===== src/rtl/tri_fetch_pipe.sv =====
// tri_fetch_pipe: walks the transformed-vertex result memory and hands one
// triangle (list or strip topology) plus its colour at a time to the rasteriser.
//
// Ports:
//   clock, reset          rising-edge clock, asynchronous active-high reset
//   start, strip, count   frame request; strip/count latched when start is taken
//   done                  high while idle
//   mem_read_addr/data    vertex word memory, data valid one cycle after address
//   mem_col_addr/data     colour memory indexed by triangle, same latency
//   ax..cz, colour        registered triangle handed to the rasteriser
//   draw_en, draw_done    one-cycle triangle-valid pulse / rasteriser completion
module tri_fetch_pipe #(
    parameter int unsigned WIDTH        = 32,
    parameter int unsigned COLOUR_WIDTH = 3
) (
    input  logic                    clock,
    input  logic                    reset,
    input  logic                    start,
    input  logic                    strip,
    input  logic [WIDTH-1:0]        count,
    output logic                    done,
    output logic [WIDTH-1:0]        mem_read_addr,
    input  logic [WIDTH-1:0]        mem_read_data,
    output logic [WIDTH-1:0]        mem_col_addr,
    input  logic [COLOUR_WIDTH-1:0] mem_col_data,
    output logic [WIDTH-1:0]        ax,
    output logic [WIDTH-1:0]        ay,
    output logic [WIDTH-1:0]        az,
    output logic [WIDTH-1:0]        bx,
    output logic [WIDTH-1:0]        by,
    output logic [WIDTH-1:0]        bz,
    output logic [WIDTH-1:0]        cx,
    output logic [WIDTH-1:0]        cy,
    output logic [WIDTH-1:0]        cz,
    output logic [COLOUR_WIDTH-1:0] colour,
    output logic                    draw_en,
    input  logic                    draw_done
);

    typedef enum logic [2:0] {
        S_IDLE,
        S_FETCH,
        S_LAST,
        S_DRAW,
        S_WAIT_DRAW
    } state_t;

    // Slots 0..8 are a.x a.y a.z b.x b.y b.z c.x c.y c.z; strip refills only c.
    localparam int unsigned SLOT_W = 4;
    localparam logic [SLOT_W-1:0] SLOT_LIST_FIRST  = SLOT_W'(0);
    localparam logic [SLOT_W-1:0] SLOT_STRIP_FIRST = SLOT_W'(6);
    localparam logic [SLOT_W-1:0] SLOT_FINAL       = SLOT_W'(8);

    state_t            state;
    logic              strip_q;
    logic [WIDTH-1:0]  count_q;
    logic [WIDTH-1:0]  wa;
    logic [WIDTH-1:0]  ti;
    logic [SLOT_W-1:0] slot;
    logic              rd_valid;
    logic [SLOT_W-1:0] rd_slot;

    assign mem_read_addr = wa;
    assign mem_col_addr  = ti;

    // Control FSM with read-return pipeline: the slot of each issued read
    // travels one cycle alongside it so the returning word lands in place.
    always_ff @(posedge clock or posedge reset) begin
        if (reset) begin
            state    <= S_IDLE;
            strip_q  <= 1'b0;
            count_q  <= '0;
            wa       <= '0;
            ti       <= '0;
            slot     <= '0;
            rd_valid <= 1'b0;
            rd_slot  <= '0;
            ax       <= '0;
            ay       <= '0;
            az       <= '0;
            bx       <= '0;
            by       <= '0;
            bz       <= '0;
            cx       <= '0;
            cy       <= '0;
            cz       <= '0;
            colour   <= '0;
            draw_en  <= 1'b0;
            done     <= 1'b1;
        end else begin
            draw_en  <= 1'b0;
            rd_valid <= 1'b0;

            if (rd_valid) begin
                case (rd_slot)
                    SLOT_W'(0): ax <= mem_read_data;
                    SLOT_W'(1): ay <= mem_read_data;
                    SLOT_W'(2): az <= mem_read_data;
                    SLOT_W'(3): bx <= mem_read_data;
                    SLOT_W'(4): by <= mem_read_data;
                    SLOT_W'(5): bz <= mem_read_data;
                    SLOT_W'(6): cx <= mem_read_data;
                    SLOT_W'(7): cy <= mem_read_data;
                    SLOT_W'(8): cz <= mem_read_data;
                    default: ;
                endcase
            end

            case (state)
                S_IDLE: begin
                    if (start) begin
                        strip_q <= strip;
                        count_q <= count;
                        wa      <= '0;
                        ti      <= '0;
                        slot    <= SLOT_LIST_FIRST;
                        if (count != '0) begin
                            state <= S_FETCH;
                            done  <= 1'b0;
                        end
                    end
                end

                S_FETCH: begin
                    rd_valid <= 1'b1;
                    rd_slot  <= slot;
                    wa       <= wa + WIDTH'(1);
                    slot     <= slot + SLOT_W'(1);
                    if (slot == SLOT_FINAL) begin
                        state <= S_LAST;
                    end
                end

                // Final word arrives this cycle through the pipeline above.
                S_LAST: begin
                    colour  <= mem_col_data;
                    draw_en <= 1'b1;
                    state   <= S_DRAW;
                end

                S_DRAW: begin
                    state <= S_WAIT_DRAW;
                end

                S_WAIT_DRAW: begin
                    if (draw_done) begin
                        if (ti + WIDTH'(1) == count_q) begin
                            state <= S_IDLE;
                            done  <= 1'b1;
                        end else begin
                            ti    <= ti + WIDTH'(1);
                            state <= S_FETCH;
                            if (strip_q) begin
                                slot <= SLOT_STRIP_FIRST;
                                ax   <= bx;
                                ay   <= by;
                                az   <= bz;
                                bx   <= cx;
                                by   <= cy;
                                bz   <= cz;
                            end else begin
                                slot <= SLOT_LIST_FIRST;
                            end
                        end
                    end
                end

                default: begin
                    state <= S_IDLE;
                end
            endcase
        end
    end

endmodule


===== config.mk =====
export PLATFORM = asap7
export DESIGN_NAME = tri_fetch_pipe
export DESIGN_NICKNAME = d
export VERILOG_FILES = /design/src/rtl/tri_fetch_pipe.sv
export SDC_FILE = /design/constraint.sdc
export NUM_CORES = 1
export LEC_CHECK = 0
export ABC_AREA = 0
export BUFFER_PORTS_ARGS = -buffer_cell BUFx2_ASAP7_75t_R
export CORE_MARGIN = 1.2
export CORE_UTILIZATION = 45
export CORNER = BC
export DETAILED_ROUTE_END_ITERATION = 6
export HOLD_SLACK_MARGIN = 5.0
export PLACE_DENSITY_LB_ADDON = 0.05
export SLEW_MARGIN = 20
export SYNTH_ARGS = -nofsm -noshare
export SYNTH_HDL_FRONTEND = slang
export SYNTH_SLANG_ARGS = --single-unit

===== constraint.sdc =====
# times in ps, capacitances in fF
create_clock -name clock -period 1231 [get_ports clock]
set_input_delay 184.65 -clock clock [delete_from_list [all_inputs] [get_ports clock]]
set_output_delay 184.65 -clock clock [all_outputs]
set_load 0.5 [all_outputs]

===== asap7_excerpts/config.mk =====
# Excerpt of asap7/config.mk
# The design's config.mk overrides what is set with ?=.
export DONT_USE_CELLS          = *x1p*_ASAP7* *xp*_ASAP7*
export DONT_USE_CELLS          += SDF* ICG*
export IO_PLACER_H             ?= M4
export IO_PLACER_V             ?= M5
export MIN_ROUTING_LAYER       ?= M2
export MIN_CLK_ROUTING_LAYER   ?= M4
export MAX_ROUTING_LAYER       ?= M7

===== asap7_excerpts/tech.lef =====
# Excerpt of asap7/lef/asap7_tech_1x_201209.lef
LAYER M2
  TYPE ROUTING ;
  DIRECTION HORIZONTAL ;
  WIDTH 0.018 ;
  PITCH 0.045 0.036 ;
END M2
LAYER M3
  TYPE ROUTING ;
  DIRECTION VERTICAL ;
  PITCH 0.036 ;
  WIDTH 0.018 ;
END M3
LAYER M4
  TYPE ROUTING ;
  DIRECTION HORIZONTAL ;
  PITCH 0.048 ;
  WIDTH 0.024 ;
END M4
LAYER M5
  TYPE ROUTING ;
  DIRECTION VERTICAL ;
  PITCH 0.048 ;
  WIDTH 0.024 ;
END M5
LAYER M6
  TYPE ROUTING ;
  DIRECTION HORIZONTAL ;
  PITCH 0.064 ;
  WIDTH 0.032 ;
END M6
LAYER M7
  TYPE ROUTING ;
  DIRECTION VERTICAL ;
  PITCH 0.064 ;
  WIDTH 0.032 ;
  TYPE ROUTING ;
  DIRECTION VERTICAL ;
END M7
# Excerpt of asap7/lef/asap7sc7p5t_28_R_1x_220121a.lef
SITE asap7sc7p5t
  CLASS CORE ;
  SIZE 0.054 BY 0.270 ;
END asap7sc7p5t

===== asap7_excerpts/setRC.tcl =====
# Excerpt of asap7/setRC.tcl
# Resistance in kohm and capacitance in fF, per um of wire. Final timing uses extracted values instead.
set_layer_rc -layer M2 -resistance 4.62311E-02 -capacitance 1.84542E-01
set_layer_rc -layer M3 -resistance 3.63251E-02 -capacitance 1.53955E-01
set_layer_rc -layer M4 -resistance 2.03083E-02 -capacitance 1.89434E-01
set_layer_rc -layer M5 -resistance 1.93005E-02 -capacitance 1.71593E-01
set_layer_rc -layer M6 -resistance 1.18619E-02 -capacitance 1.76146E-01
set_layer_rc -layer M7 -resistance 1.25311E-02 -capacitance 1.47030E-01
set_wire_rc -signal -resistance 3.23151E-02 -capacitance 1.73323E-01
set_wire_rc -clock -resistance 5.13971E-02 -capacitance 1.44549E-01

===== asap7_excerpts/cells.lib =====
/* An excerpt, not the whole library; the values are those that the flow read. It holds, for a
   selection of cell families, the type with the most total area after synthesis of run 1. Some
   cells of the worst setup path after synthesis of run 1 are included. Delay tables are given for
   some arcs of that path, cut to the rows and columns near its slews and loads. The other tables
   are samples, cut to their first index points. Units and nominal conditions, the same in each
   file, are given once. Everything else is left out. */
/* asap7/lib/NLDM/asap7sc7p5t_AO_RVT_FF_nldm_211120.lib.gz */
library (asap7sc7p5t_AO_RVT_FF_nldm_211120) {
  delay_model : table_lookup;
  capacitive_load_unit (1,ff);
  leakage_power_unit : "1pW";
  time_unit : "1ps";
  voltage_unit : "1V";
  nom_temperature : 0;
  nom_voltage : 0.77;
  operating_conditions (PVT_0P77V_0C) {
    process : 1;
    temperature : 0;
    voltage : 0.77;
  }
  cell (AO21x1_ASAP7_75t_R) {
    area : 0.08748;
    leakage_power () {
      value : 82.0151;
    }
    pin (Y) {
      direction : output;
      function : "(A1 * A2) + (B)";
    }
    pin (A1) {
      direction : input;
      capacitance : 0.620008;
      rise_capacitance : 0.620008;
      fall_capacitance : 0.611597;
    }
    pin (A2) {
      direction : input;
      capacitance : 0.634173;
      rise_capacitance : 0.634173;
      fall_capacitance : 0.634001;
    }
    pin (B) {
      direction : input;
      capacitance : 0.634463;
      rise_capacitance : 0.626818;
      fall_capacitance : 0.634463;
    }
  }
}
/* asap7/lib/NLDM/asap7sc7p5t_INVBUF_RVT_FF_nldm_220122.lib.gz */
library (asap7sc7p5t_INVBUF_RVT_FF_nldm_211120) {
  lu_table_template (delay_template_7x7_x1) {
    variable_1 : input_net_transition;
    variable_2 : total_output_net_capacitance;
  }
  cell (BUFx2_ASAP7_75t_R) {
    area : 0.0729;
    pin (Y) {
      direction : output;
      function : "A";
      timing () {
        related_pin : "A";
        timing_sense : positive_unate;
        timing_type : combinational;
        cell_rise (delay_template_7x7_x1) {
          index_1 ("20, 40, 80");
          index_2 ("2.88, 5.76, 11.52, 23.04");
          values ( \
            "19.4002, 23.4934, 31.2509, 46.5124", \
            "23.184, 27.2907, 35.1222, 50.3904", \
            "28.1015, 32.3042, 40.0777, 55.4388" \
          );
        }
      }
    }
    pin (A) {
      direction : input;
      capacitance : 0.577042;
      rise_capacitance : 0.577042;
      fall_capacitance : 0.576706;
    }
  }
  cell (BUFx3_ASAP7_75t_R) {
    area : 0.08748;
    pin (Y) {
      direction : output;
      function : "A";
      timing () {
        related_pin : "A";
        timing_sense : positive_unate;
        timing_type : combinational;
        cell_fall (delay_template_7x7_x1) {
          index_1 ("5, 10, 20");
          index_2 ("5.76, 11.52");
          values ( \
            "16.5021, 21.2998", \
            "18.1104, 22.91", \
            "21.196, 26.0084" \
          );
        }
      }
    }
    pin (A) {
      direction : input;
      capacitance : 0.693513;
      rise_capacitance : 0.693366;
      fall_capacitance : 0.693513;
    }
  }
  cell (INVx1_ASAP7_75t_R) {
    area : 0.04374;
    leakage_power () {
      value : 32.6162;
    }
    pin (Y) {
      direction : output;
      function : "!A";
    }
    pin (A) {
      direction : input;
      capacitance : 0.683716;
      rise_capacitance : 0.683678;
      fall_capacitance : 0.683716;
    }
  }
}
/* asap7/lib/NLDM/asap7sc7p5t_OA_RVT_FF_nldm_211120.lib.gz */
library (asap7sc7p5t_OA_RVT_FF_nldm_211120) {
  lu_table_template (delay_template_7x7_x1) {
    variable_1 : input_net_transition;
    variable_2 : total_output_net_capacitance;
  }
  cell (OA21x2_ASAP7_75t_R) {
    area : 0.10206;
    leakage_power () {
      value : 118.393;
    }
    pin (Y) {
      direction : output;
      function : "(A1 * B) + (A2 * B)";
      timing () {
        related_pin : "A2";
        timing_sense : positive_unate;
        timing_type : combinational;
        cell_fall (delay_template_7x7_x1) {
          index_1 ("10, 20");
          index_2 ("1.44, 2.88");
          values ( \
            "18.2879, 20.7219", \
            "21.2878, 23.7336" \
          );
        }
      }
    }
    pin (A1) {
      direction : input;
      capacitance : 0.618357;
      rise_capacitance : 0.61012;
      fall_capacitance : 0.618357;
    }
    pin (A2) {
      direction : input;
      capacitance : 0.64849;
      rise_capacitance : 0.64849;
      fall_capacitance : 0.648421;
    }
    pin (B) {
      direction : input;
      capacitance : 0.636321;
      rise_capacitance : 0.636321;
      fall_capacitance : 0.629252;
    }
  }
}
/* asap7/lib/NLDM/asap7sc7p5t_SIMPLE_RVT_FF_nldm_211120.lib.gz */
library (asap7sc7p5t_SIMPLE_RVT_FF_nldm_250407) {
  lu_table_template (delay_template_7x7) {
    variable_1 : input_net_transition;
    variable_2 : total_output_net_capacitance;
  }
  cell (NAND2x1_ASAP7_75t_R) {
    area : 0.08748;
    pin (Y) {
      direction : output;
      function : "(!A) + (!B)";
      timing () {
        related_pin : "B";
        timing_sense : negative_unate;
        timing_type : combinational;
        cell_rise (delay_template_7x7) {
          index_1 ("10, 20");
          index_2 ("2.88, 5.76");
          values ( \
            "13.8902, 21.6295", \
            "17.2648, 25.0184" \
          );
        }
      }
    }
    pin (A) {
      direction : input;
      capacitance : 1.07898;
      rise_capacitance : 1.07898;
      fall_capacitance : 1.04531;
    }
    pin (B) {
      direction : input;
      capacitance : 1.08055;
      rise_capacitance : 1.07894;
      fall_capacitance : 1.08055;
    }
  }
  cell (OR5x1_ASAP7_75t_R) {
    area : 0.11664;
    pin (Y) {
      direction : output;
      function : "(A) + (B) + (C) + (D) + (E)";
      timing () {
        related_pin : "B";
        timing_sense : positive_unate;
        timing_type : combinational;
        cell_fall (delay_template_7x7) {
          index_1 ("20, 40");
          index_2 ("1.44, 2.88");
          values ( \
            "33.8186, 38.9584", \
            "37.9151, 43.0967" \
          );
        }
      }
    }
    pin (A) {
      direction : input;
      capacitance : 0.56734;
      rise_capacitance : 0.56734;
      fall_capacitance : 0.565436;
    }
    pin (B) {
      direction : input;
      capacitance : 0.522478;
      rise_capacitance : 0.511084;
      fall_capacitance : 0.522478;
    }
    pin (C) {
      direction : input;
      capacitance : 0.520474;
      rise_capacitance : 0.508527;
      fall_capacitance : 0.520474;
    }
    pin (D) {
      direction : input;
      capacitance : 0.52088;
      rise_capacitance : 0.508005;
      fall_capacitance : 0.52088;
    }
    pin (E) {
      direction : input;
      capacitance : 0.561649;
      rise_capacitance : 0.547954;
      fall_capacitance : 0.561649;
    }
  }
}
/* asap7/lib/NLDM/asap7sc7p5t_SEQ_RVT_FF_nldm_220123.lib */
library (asap7sc7p5t_SEQ_RVT_FF_nldm_220123) {
  lu_table_template (delay_template_7x7) {
    variable_1 : input_net_transition;
    variable_2 : total_output_net_capacitance;
  }
  power_lut_template (passive_power_template_7x1) {
    variable_1 : input_transition_time;
  }
  cell (DFFASRHQNx1_ASAP7_75t_R) {
    area : 0.37908;
    leakage_power () {
      value : 190.671;
    }
    pin (QN) {
      direction : output;
      function : "IQN";
      timing () {
        related_pin : "CLK";
        timing_sense : non_unate;
        timing_type : rising_edge;
        cell_fall (delay_template_7x7) {
          index_1 ("5, 10");
          index_2 ("1.44, 2.88, 5.76");
          values ( \
            "40.4407, 46.7566, 56.3899", \
            "41.9779, 48.2945, 57.9249" \
          );
        }
      }
    }
    pin (CLK) {
      direction : input;
      capacitance : 0.503152;
      rise_capacitance : 0.503152;
      fall_capacitance : 0.502958;
      internal_power () {
        when : "(!D * !RESETN * !SETN * !QN)";
        rise_power (passive_power_template_7x1) {
          index_1 ("5, 10, 20");
          values ( \
            "0.3345, 0.32966, 0.324972" \
          );
        }
      }
    }
    pin (D) {
      direction : input;
      capacitance : 0.623429;
      rise_capacitance : 0.623429;
      fall_capacitance : 0.620511;
    }
    pin (RESETN) {
      direction : input;
      capacitance : 0.802909;
      rise_capacitance : 0.802909;
      fall_capacitance : 0.800303;
    }
    pin (SETN) {
      direction : input;
      capacitance : 1.16446;
      rise_capacitance : 1.16211;
      fall_capacitance : 1.16446;
    }
    ff (IQN,IQNN) {
      clear : "!SETN";
      clocked_on : "CLK";
      next_state : "!D";
      preset : "!RESETN";
    }
  }
}

# Use of the excerpt's cells after synthesis of run 1
# synth_cell_usage
cell	count	total_area_um2
DFFASRHQNx1	402	152.390
OA21x2	327	33.374
AO21x1	251	21.957
INVx1	399	17.452
NAND2x1	166	14.522
BUFx2	163	11.883
OR5x1	18	2.100
BUFx3	15	1.312
other types (29)	729	76.574
total	2470	331.564

# Cell delays on the worst setup path before layout of run 1
# No wires, ideal clock.
# synth_path_start
path_kind	register to register
launch_clock_arrival_ps	0.0
# synth_path_arcs
cell	arc	edge_in_out	input_transition_ps	fanout	output_load_fF	arc_delay_ps
DFFASRHQNx1	CLK->QN	rise->fall	0.0	7	5.05	52.5
OR5x1	B->Y	fall->fall	37.1	3	2.00	39.3
BUFx3	A->Y	fall->fall	18.6	10	7.74	22.4
OR5x1	E->Y	fall->fall	16.1	2	1.75	37.5
OA21x2	A2->Y	fall->fall	17.1	1	0.99	19.7
OA221x2	B2->Y	fall->fall	7.2	1	0.52	21.6
OR5x1	C->Y	fall->fall	7.7	1	0.63	29.9
OR4x1	D->Y	fall->fall	10.8	5	5.18	40.3
OR4x1	B->Y	fall->fall	31.5	1	1.08	30.5
NAND2x1	B->Y	fall->rise	12.2	6	3.30	15.8
BUFx2	A->Y	rise->rise	25.5	10	6.22	25.2
OA22x2	A1->Y	rise->rise	21.6	1	0.62	20.1
# synth_capture
t_arrival_ps	354.7
required_ps	1216.3
setup_slack_ps	861.6

==> results.cfg, run 1 <==
[outcome]
status = finished, violations left
violations = slew limit

[cts]
post_cts_resized = 0
cts.clk_slew.worst_paths_ps = 15
h-tree-depth = 1
post-cts-setup-buffers = 0
cts_buffers = 23
root_buffer = BUFx8
clock_path_buffers = 3
cts_tree = built
postCtsHoldBufs = 0
insertion_delay_ps = 72
cts_sinks = 402

[critical_path]
arrival_ps = 787
worstPathMaxFanout = 105
path_cells = OR4x1, OR4x1, NOR2x1, XNOR2x2, OR4x1, OR4x1, NOR2x2, NOR2x2, BUFx6f, BUFx6f, BUFx16f, OAI21x1
critPathMaxStageDelay_ps = 80
cp_top_family = simple AND/OR/NAND/NOR gates
rr_worst_depth = 12
crit_type = reg -> reg
crit_buf_inv = 3
cp-start-kind = flop
cp_slowest_cell = OR4x1
crit_required_ps = 1283
crit_path_frequent_cell = OR4x1
regToRegEndpoint = bz[21]$_DFF_PP0_
r2r_start = mem_col_addr[1]$_DFFE_PP0P_
r2r_setup_slack_ps = 495
endpoint_kind = flop

[final_layout]
fin_cells = 3410
diodes = 0
mostFrequentLayoutCells = BUFx2 (430), DFFASRHQNx1 (402), TIEHIx1 (402)
num-fill-cells = 4060
finish.utilization_pct = 53.29
syn_to_final_growth_pct = 16.23
nets = 3218
drive_gt1_share_pct = 29.70
final_common_cell = BUFx2

[power]
p_clk_share_pct = 15.9
switching_share_pct = 34.71
p_leak_uw = 0.1901
p_seq_share_pct = 38.4
p_int_uw = 1655
p_per_area_nw_per_um2 = 6578
p_switching_uw = 880.0
power_frac_comb_pct = 45.8
irDropWorstVdd_mv = 2.768

[hold_path]
min_path_cells = 1
hold_path_class = reg -> reg
worst_hold_path.endpoint = az[16]$_DFF_PP0_
hold_start = bz[16]$_DFF_PP0_

[synthesis]
synth-seq-cells = 402
yosysTopAreaCellShare_pct = 45.96
synthesis.area_um2 = 331.6
ys_types = 37
synthFlopType = DFFASRHQNx1
ys_warn_count = 1
yosys.area.top_type = DFFASRHQNx1
synthArstFlopShare_pct = 100.0
syn_inst = 2470
synthTopCellsByArea = DFFASRHQNx1 (46%), OA21x2 (10%), AO21x1 (6.6%)
ys_seq_area_share_pct = 45.96
syn_area_per_cell_um2 = 0.1342

[place]
gp_congestion = 0.5882
dpl.hpwl_um = 6126
place_inst = 3364
port_buffers = 428
place_ws_ps = 607.5

[grt]
first_global_vias = 22610
grt_max_degree = 129
grt_overflow = 0
grt_pass1_wl_um = 13130
grt_usage_pct = 11.73

[route]
drt_iter0_markers = 588
postRouteWirelength_um = 8843
drt-vias-per-instance = 7.400
drtAntennaViolNets = 0
drcViolationCount = 0
dr.pass1.iters = 4
dr_total_vias = 25240
wire_per_inst_um = 2.593

[sta]
final_hold_viol_count = 0
slew_headroom_pct = -15.74
worst_slew_pin_slew_ps = 370.4
period_share_pct = 59.76
rsz0062_at_grt = false
fmax_ghz = 1.359
min_period_ps = 735.7
hold_ws_ps = 34.67
fin_tns_setup_ps = 0
worst_slack_ps = 495.3
finClkSkew_ps = 7.251
report.final.slew_viol_count = 88
finalSetupViolCount = 0

[floorplanning]
die_h_um = 29.54
die_w_um = 29.54
start_util_pct = 45.85
rows = 99
coreArea_um2 = 723.2
ios = 429
dieArea_um2 = 872.8

[run]
cap_violations = 0
-- Yosys cell counts (all sizes together) (2+ instances only) --
master / count
XOR2: 13
NOR3: 8
OA221: 2
NOR2: 199
INV: 399
AO221: 2
OA21: 327
OA31: 3
AOI21: 118
XNOR2: 31
AND5: 3
OA211: 13
AND4: 9
OR2: 25
DFFASRHQN: 402
AND2: 20
AO21: 251
NAND2: 166
BUF: 197
OAI21: 63
AND3: 45
OR4: 38
OR5: 18
AO32: 12
AOI211: 3
OR3: 95
OA22: 4
-- sequential cells by signal (all words and copies together) (netlist names), 3 cells and up --
signal and flops:
mem_read_addr 32, az 32, cy 32, slot 4, ay 32, bx 32, state 3, ax 32
bz 32, colour 3, by 32, rd_slot 4, cz 32, mem_col_addr 32, cx 32, count_q 32
-- layout make-up --
class,instances,area [µm²],share of cell area [%]
well taps,248,7.232,1.876
repair buffers,447,34.26,8.890
multi-input cells,1471,146.4,38.00
tie cells,402,17.58,4.562
inverters,399,17.48,4.536
flip-flops and latches,402,152.4,39.54
clock inverters,5,0.4082,0.1059
clock buffers,36,9.594,2.489
-- metal layers --
| metal | part of all wire (%) | GRT usage (%) | vias up | wire length (µm) |
|---|---|---|---|---|
| M1 | - | - | 8940 | - |
| M2 | 38 | 28.40 | 14340 | 3321 |
| M3 | 49 | 23.87 | 1648 | 4298 |
| M4 | 10 | 2.911 | 297 | 897 |
| M5 | 3.7 | 2.333 | 4 | 325 |
| M6 | 0 | 0 | 2 | 0 |
| M7 | 0 | 0 | - | 0 |
-- power groups by stage --
| stage | logic [µW] | clock network (µW) | registers, µW |
|---|---|---|---|
| after floorplan | 876 | 0 | 967 |
| after global placement | 1150 | 0 | 981 |
| after detailed placement | 1160 | 0 | 983 |
| after CTS | 1160 | 407 | 973 |
| after global routing | 1220 | 420 | 986 |
| final | 1160 | 402 | 973 |
-- kinds of logic after synthesis --
| family | Yosys count | share of synthesized area [%] |
|---|---|---|
| other | 1 | 0.01319 |
| buffers and inverters | 596 | 9.920 |
| xor gates and xnor gates | 44 | 2.133 |
| AOI/OAI and AO/OA | 801 | 24.85 |
| and+or+nand+nor | 626 | 17.12 |
| DFF | 402 | 45.96 |
-- worst max path at each step --
| stage | cells past startpoint | start | end |
|---|---|---|---|
| after floorplan | 1 | reset | done$_DFFE_PP1P_ |
| after global placement | 11 | mem_col_addr[1]$_DFFE_PP0P_ | ax[3]$_DFF_PP0_ |
| after detailed placement | 11 | mem_col_addr[1]$_DFFE_PP0P_ | bz[21]$_DFF_PP0_ |
| after CTS | 11 | mem_col_addr[1]$_DFFE_PP0P_ | bz[21]$_DFF_PP0_ |
| after global routing | 12 | mem_col_addr[1]$_DFFE_PP0P_ | ax[24]$_DFF_PP0_ |
| final | 12 | mem_col_addr[1]$_DFFE_PP0P_ | bz[21]$_DFF_PP0_ |
-- per-stage QoR --
step / area (µm²) / total power (µW)
after floorplan: 349.1 / 1843
after global placement: 373.8 / 2132
after global routing: 385.4 / 2627
after detailed placement: 373.8 / 2142
final: 385.4 / 2535
after CTS: 383.8 / 2544
(Power assumes the default switching activity.)
==> inputs of run 2 (changes only) <==
Settings changed: ABC_AREA 0 to 1.
Clock period 1231 ps to 675 ps, I/O delays scaled along.
==> results.cfg, run 2 <==
[power]
irDropWorstVdd_mv = 3.452
p_seq_share_pct = 35.4
power_frac_comb_pct = 48.5
p_clk_share_pct = 16.1
p_per_area_nw_per_um2 = 9619
p_int_uw = 2733
total_power_uw = 4705
switching_share_pct = 41.92
p_leak_uw = 0.2566
p_switching_uw = 1972

[sta]
rsz0062_at_grt = false
final_hold_viol_count = 0
fin_tns_setup_ps = 0
period_share_pct = 77.26
slew_headroom_pct = 24.88
fmax_ghz = 1.917
worst_slew_pin_slew_ps = 240.4
finClkSkew_ps = 12.61
min_period_ps = 521.5
report.final.slew_viol_count = 0
finalSetupViolCount = 0

[place]
placed_area_um2 = 477.2
gp_congestion = 0.5952
port_buffers = 428
dpl.hpwl_um = 8007

[cts]
cts_tree = built
post_cts_resized = 0
root_buffer = BUFx8
post-cts-setup-buffers = 0
h-tree-depth = 1
cts.clk_slew.worst_paths_ps = 14
insertion_delay_ps = 81
postCtsHoldBufs = 0
clock_path_buffers = 3
cts_buffers = 25
cts_sinks = 402

[critical_path]
r2r_setup_slack_ps = 153
cp_top_family = simple AND/OR/NAND/NOR gates
cp-startpoint = mem_col_addr[0]$_DFFE_PP0P_
crit_type = reg -> reg
worstPathMaxFanout = 48
critPathMaxStageDelay_ps = 71
cp_slowest_cell = DFFASRHQNx1
path_cells = NOR2x2, NAND2x2, NOR2x2, NAND2x2, INVx2, NAND2x1, NAND2x1, NOR2x1, NOR2x1, NAND2x1, NOR2x2, NAND3x2, OAI21x1, BUFx6f, NOR2x1, NOR2x1, NAND2x1
crit_buf_inv = 2
arrival_ps = 581
cp-start-kind = flop
r2r_start = mem_col_addr[0]$_DFFE_PP0P_
crit_required_ps = 734
endpoint_kind = flop
rr_worst_depth = 17
regToRegEndpoint = ay[25]$_DFF_PP0_

[grt]
grt_max_degree = 111
grt_overflow = 0
grt_pass1_wl_um = 16230
first_global_vias = 27000
grt_usage_pct = 11.56

[hold_path]
worst_hold_path.endpoint = count_q[5]$_DFFE_PP0P_
hold_path_class = in -> reg
min_path_cells = 2
hold_start = count[5]

[synthesis]
synthTopCellsByCount = INVx1 (485), DFFASRHQNx1 (402), NAND2x1 (379), NOR2x2 (340), NOR2x1 (312)
synthFlopType = DFFASRHQNx1
synthTopCellsByArea = DFFASRHQNx1 (35%), NOR2x2 (11%), NAND3x1 (9.1%)
yosys.area.top_type = DFFASRHQNx1
synthArstFlopShare_pct = 100.0
synthesis.area_um2 = 434.9
syn_area_per_cell_um2 = 0.1381
ys_types = 39
ys_warn_count = 1
ys_seq_area_share_pct = 35.04
syn_inst = 3148
yosysTopAreaCellShare_pct = 35.04
synth-seq-cells = 402
synth.most_common_cell = INVx1

[floorplanning]
dieArea_um2 = 1121
rows = 114
ios = 429
coreArea_um2 = 954.1
start_util_pct = 45.58
die_w_um = 33.49
die_h_um = 33.49

[route]
wl_m4_um = 866
postRouteWirelength_um = 10870
drtAntennaViolNets = 0
m2_length_um = 4170
dr_total_vias = 28960
wire_per_inst_um = 2.621
dr.pass1.iters = 5
dr_wl_m3_um = 5483
drt_iter0_markers = 465
drt-vias-per-instance = 6.980
drcViolationCount = 0

[final_layout]
multi_input_area_um2 = 241.1
syn_to_final_growth_pct = 12.47
regArea_um2 = 152.4
design_area_um2 = 489.1
num-fill-cells = 5167
drive_gt1_share_pct = 29.20
mostFrequentLayoutCells = INVx1 (478), BUFx2 (433), DFFASRHQNx1 (402), TIEHIx1 (402), NAND2x1 (377)
final_common_cell = INVx1
nets = 3916
diodes = 0

[run]
cap_violations = 0

[outcome]
status = finished clean
-- run 2: kinds of logic (layout without fill, tap and decap cells) --
group	after synthesis	count (layout)	synth area share, %
buffers and inverters	699	1013	9.608
xor gates and xnor gates	34	34	1.264
DFF	402	402	35.04
AOI/OAI and AO/OA	473	473	11.71
other	1	402	0.01006
and+or+nand+nor	1539	1539	42.37
-- run 2: layer usage --
layer / GRT usage [%] / up-vias
M1: - / 10570
M4: 2.362 / 306
M6: 0 / 0
M7: 0 / -
M5: 2.265 / 2
M2: 27.14 / 16580
M3: 24.43 / 1497
-- run 2: cell type report --
type | count | share of cell area, %
Tie cell | 402 | 3.595
Inverter | 490 | 4.432
Clock inverter | 7 | 0.1759
Tap cell | 286 | 1.705
Timing Repair Buffer | 477 | 7.649
Clock buffer | 39 | 1.994
Multi-Input combinational cell | 2046 | 49.30
Sequential cell | 402 | 31.15
-- run 2: power by group through the flow --
stage	combinational (µW)	clock [µW]	sequential [µW]
after floorplan	1720	0	1660
after detailed placement	2300	0	1690
after global routing	2400	796	1690
after global placement	2280	0	1680
final	2280	758	1660
after CTS	2300	769	1670
-- run 2: through the flow --
| step | setup slack (ps) | instances | utilization (%) | hold slack [ps] |
|---|---|---|---|---|
| after floorplan | 50.45 | 3549 | - | 38.00 |
| after global placement | 185.7 | 4098 | 50.00 | 39.58 |
| after CTS | 167.6 | 4145 | 51.14 | 27.42 |
| after global routing | 141.7 | 4149 | 51.27 | 30.22 |
| after detailed placement | 176.6 | 4099 | 50.02 | 40.22 |
| final | 153.5 | 4149 | 51.27 | 32.94 |
-- run 2: how the worst max path moves through the flow --
stage | to | slack (ps) | cells after the start
floorplan | done$_DFFE_PP1P_ | 50 | 1
global route | ay[23]$_DFF_PP0_ | 142 | 17
CTS | bz[20]$_DFF_PP0_ | 168 | 17
detailed placement | bz[24]$_DFF_PP0_ | 177 | 17
finish | ay[25]$_DFF_PP0_ | 153 | 17
global placement | bz[24]$_DFF_PP0_ | 186 | 17
==> inputs of run 3 (changes only) <==
Clock period 675 ps to 500 ps, I/O delays scaled along.
==> results.cfg, run 3 (synthesis results as in run 2) <==
[outcome]
status = finished clean

[floorplanning]
dieArea_um2 = 1121
die_h_um = 33.49
start_util_pct = 45.58
coreArea_um2 = 954.1
rows = 114
ios = 429
die_w_um = 33.49

[grt]
first_global_vias = 27080
grt_pass1_wl_um = 16250
grt_usage_pct = 11.53
grt_max_degree = 114
grt_overflow = 0

[sta]
report.final.slew_viol_count = 0
final_hold_viol_count = 0
hold_ws_ps = 9.487
slew_headroom_pct = 19.72
finClkSkew_ps = 10.45
min_period_ps = 460.3
fin_tns_setup_ps = 0
fmax_ghz = 2.172
period_share_pct = 92.06
finalSetupViolCount = 0
rsz0062_at_grt = false
worst_slack_ps = 39.69
worst_slew_pin_slew_ps = 256.9

[critical_path]
crit_required_ps = 559
arrival_ps = 519
cp-start-kind = flop
path_cells = NOR2x2, NAND2x2, NOR2x2, NAND2x2, INVx2, NAND2x1, NAND2x1, NOR2x1, NOR2x1, NAND2x1, NOR2x2, NAND3x2, OAI21x1, BUFx6f, BUFx6f, NOR2x2, NOR2x2, NAND2x2
crit_type = reg -> reg
endpoint_kind = flop
cp_top_family = simple AND/OR/NAND/NOR gates
crit_buf_inv = 3
worstPathMaxFanout = 24
cp_slowest_cell = DFFASRHQNx1
critPathMaxStageDelay_ps = 65
crit_path_frequent_cell = NOR2x2
r2r_setup_slack_ps = 40

[route]
m2_length_um = 4162
drt-vias-per-instance = 6.953
drtAntennaViolNets = 0
wl_m4_um = 919
wire_per_inst_um = 2.611
drcViolationCount = 0
dr_wl_m3_um = 5496
drt_iter0_markers = 468
dr.pass1.iters = 4
postRouteWirelength_um = 10870
dr_total_vias = 28950

[place]
port_buffers = 428
place_ws_ps = 65.63
dpl.hpwl_um = 8118
place_inst = 4110
gp_congestion = 0.5660

[cts]
h-tree-depth = 1
cts_sinks = 402
root_buffer = BUFx8
cts_buffers = 25
clock_path_buffers = 3
insertion_delay_ps = 78
cts_tree = built
cts.clk_slew.worst_paths_ps = 16
post_cts_resized = 0

[power]
irDropWorstVdd_mv = 4.671
p_leak_uw = 0.2612
p_per_area_nw_per_um2 = 12890
total_power_uw = 6337

[final_layout]
fin_cells = 4163
syn_to_final_growth_pct = 13.09
final_common_cell = INVx1
drive_gt1_share_pct = 29.43
diodes = 0
nets = 3930
mostFrequentLayoutCells = INVx1 (478), BUFx2 (434), DFFASRHQNx1 (402), TIEHIx1 (402), NAND2x1 (377)

[hold_path]
hold_path_class = in -> reg

[run]
cap_violations = 0
## run 3: final cells by class
cell class | count | area [µm²]
Inverter | 490 | 21.71
Clock inverter | 17 | 2.610
Tap cell | 286 | 8.340
Fill cell | 5187 | 462.3
Tie cell | 402 | 17.58
Timing Repair Buffer | 491 | 39.60
Sequential cell | 402 | 152.4
Multi-Input combinational cell | 2046 | 241.1
Clock buffer | 29 | 8.456
## run 3: path summary, 6_finish.rpt
kind	startpoint	endpoint	depth (start not counted)
worst max-delay path	mem_col_addr[1]$_DFFE_PP0P_	ay[11]$_DFF_PP0_	18
worst min-delay path	count[9]	count_q[9]$_DFFE_PP0P_	2
worst max register to register	mem_col_addr[1]$_DFFE_PP0P_	ay[11]$_DFF_PP0_	18
worst min register to register	mem_read_addr[16]$_DFFE_PP0P_	mem_read_addr[16]$_DFFE_PP0P_	1
max in group asynchronous	reset	state[0]$_DFFE_PP0P_	3
min in group asynchronous	reset	mem_read_addr[30]$_DFFE_PP0P_	2
## run 3: power breakdown
| part | internal (µW) | leakage, µW | total (µW) | switching, µW |
|---|---|---|---|---|
| sequential | 1800 | 0.0449 | 2240 | 439 |
| clock | 509 | 0.00989 | 1010 | 503 |
| combinational | 1330 | 0.206 | 3080 | 1750 |
## run 3: routing by layer
layer | up-vias | share of wire [%] | track usage [%]
M3 | 1507 | 51 | 24.38
M6 | 0 | 0 | 0
M1 | 10600 | - | -
M5 | 0 | 2.7 | 1.878
M2 | 16560 | 38 | 27.16
M4 | 277 | 8.5 | 2.615
M7 | - | 0 | 0
## run 3: per-stage QoR
step | util (%) | area (µm²)
after floorplan | - | 452.5
after global placement | 50.31 | 480.0
after detailed placement | 50.31 | 480.0
after CTS | 51.51 | 491.5
after global routing | 51.55 | 491.8
final | 51.55 | 491.8
## run 3: repair_timing
| action | 4_1_cts | 5_1_grt |
|---|---|---|
| hold buffers | 6 | 0 |
| setup buffers | 0 | 0 |
| endpoints found under the hold margin | 6 | 0 |
## run 3: worst reg2reg max path: stages, from the launching register on
cell and delay, ps:
DFFASRHQNx1 65, NOR2x2 26, NAND2x2 29, NOR2x2 37, NAND2x2 22, INVx2 14, NAND2x1 16, NAND2x1 15
NOR2x1 12, NOR2x1 9, NAND2x1 12, NOR2x2 14, NAND3x2 15, OAI21x1 15, BUFx6f 24, BUFx6f 46
NOR2x2 51, NOR2x2 12, NAND2x2 8
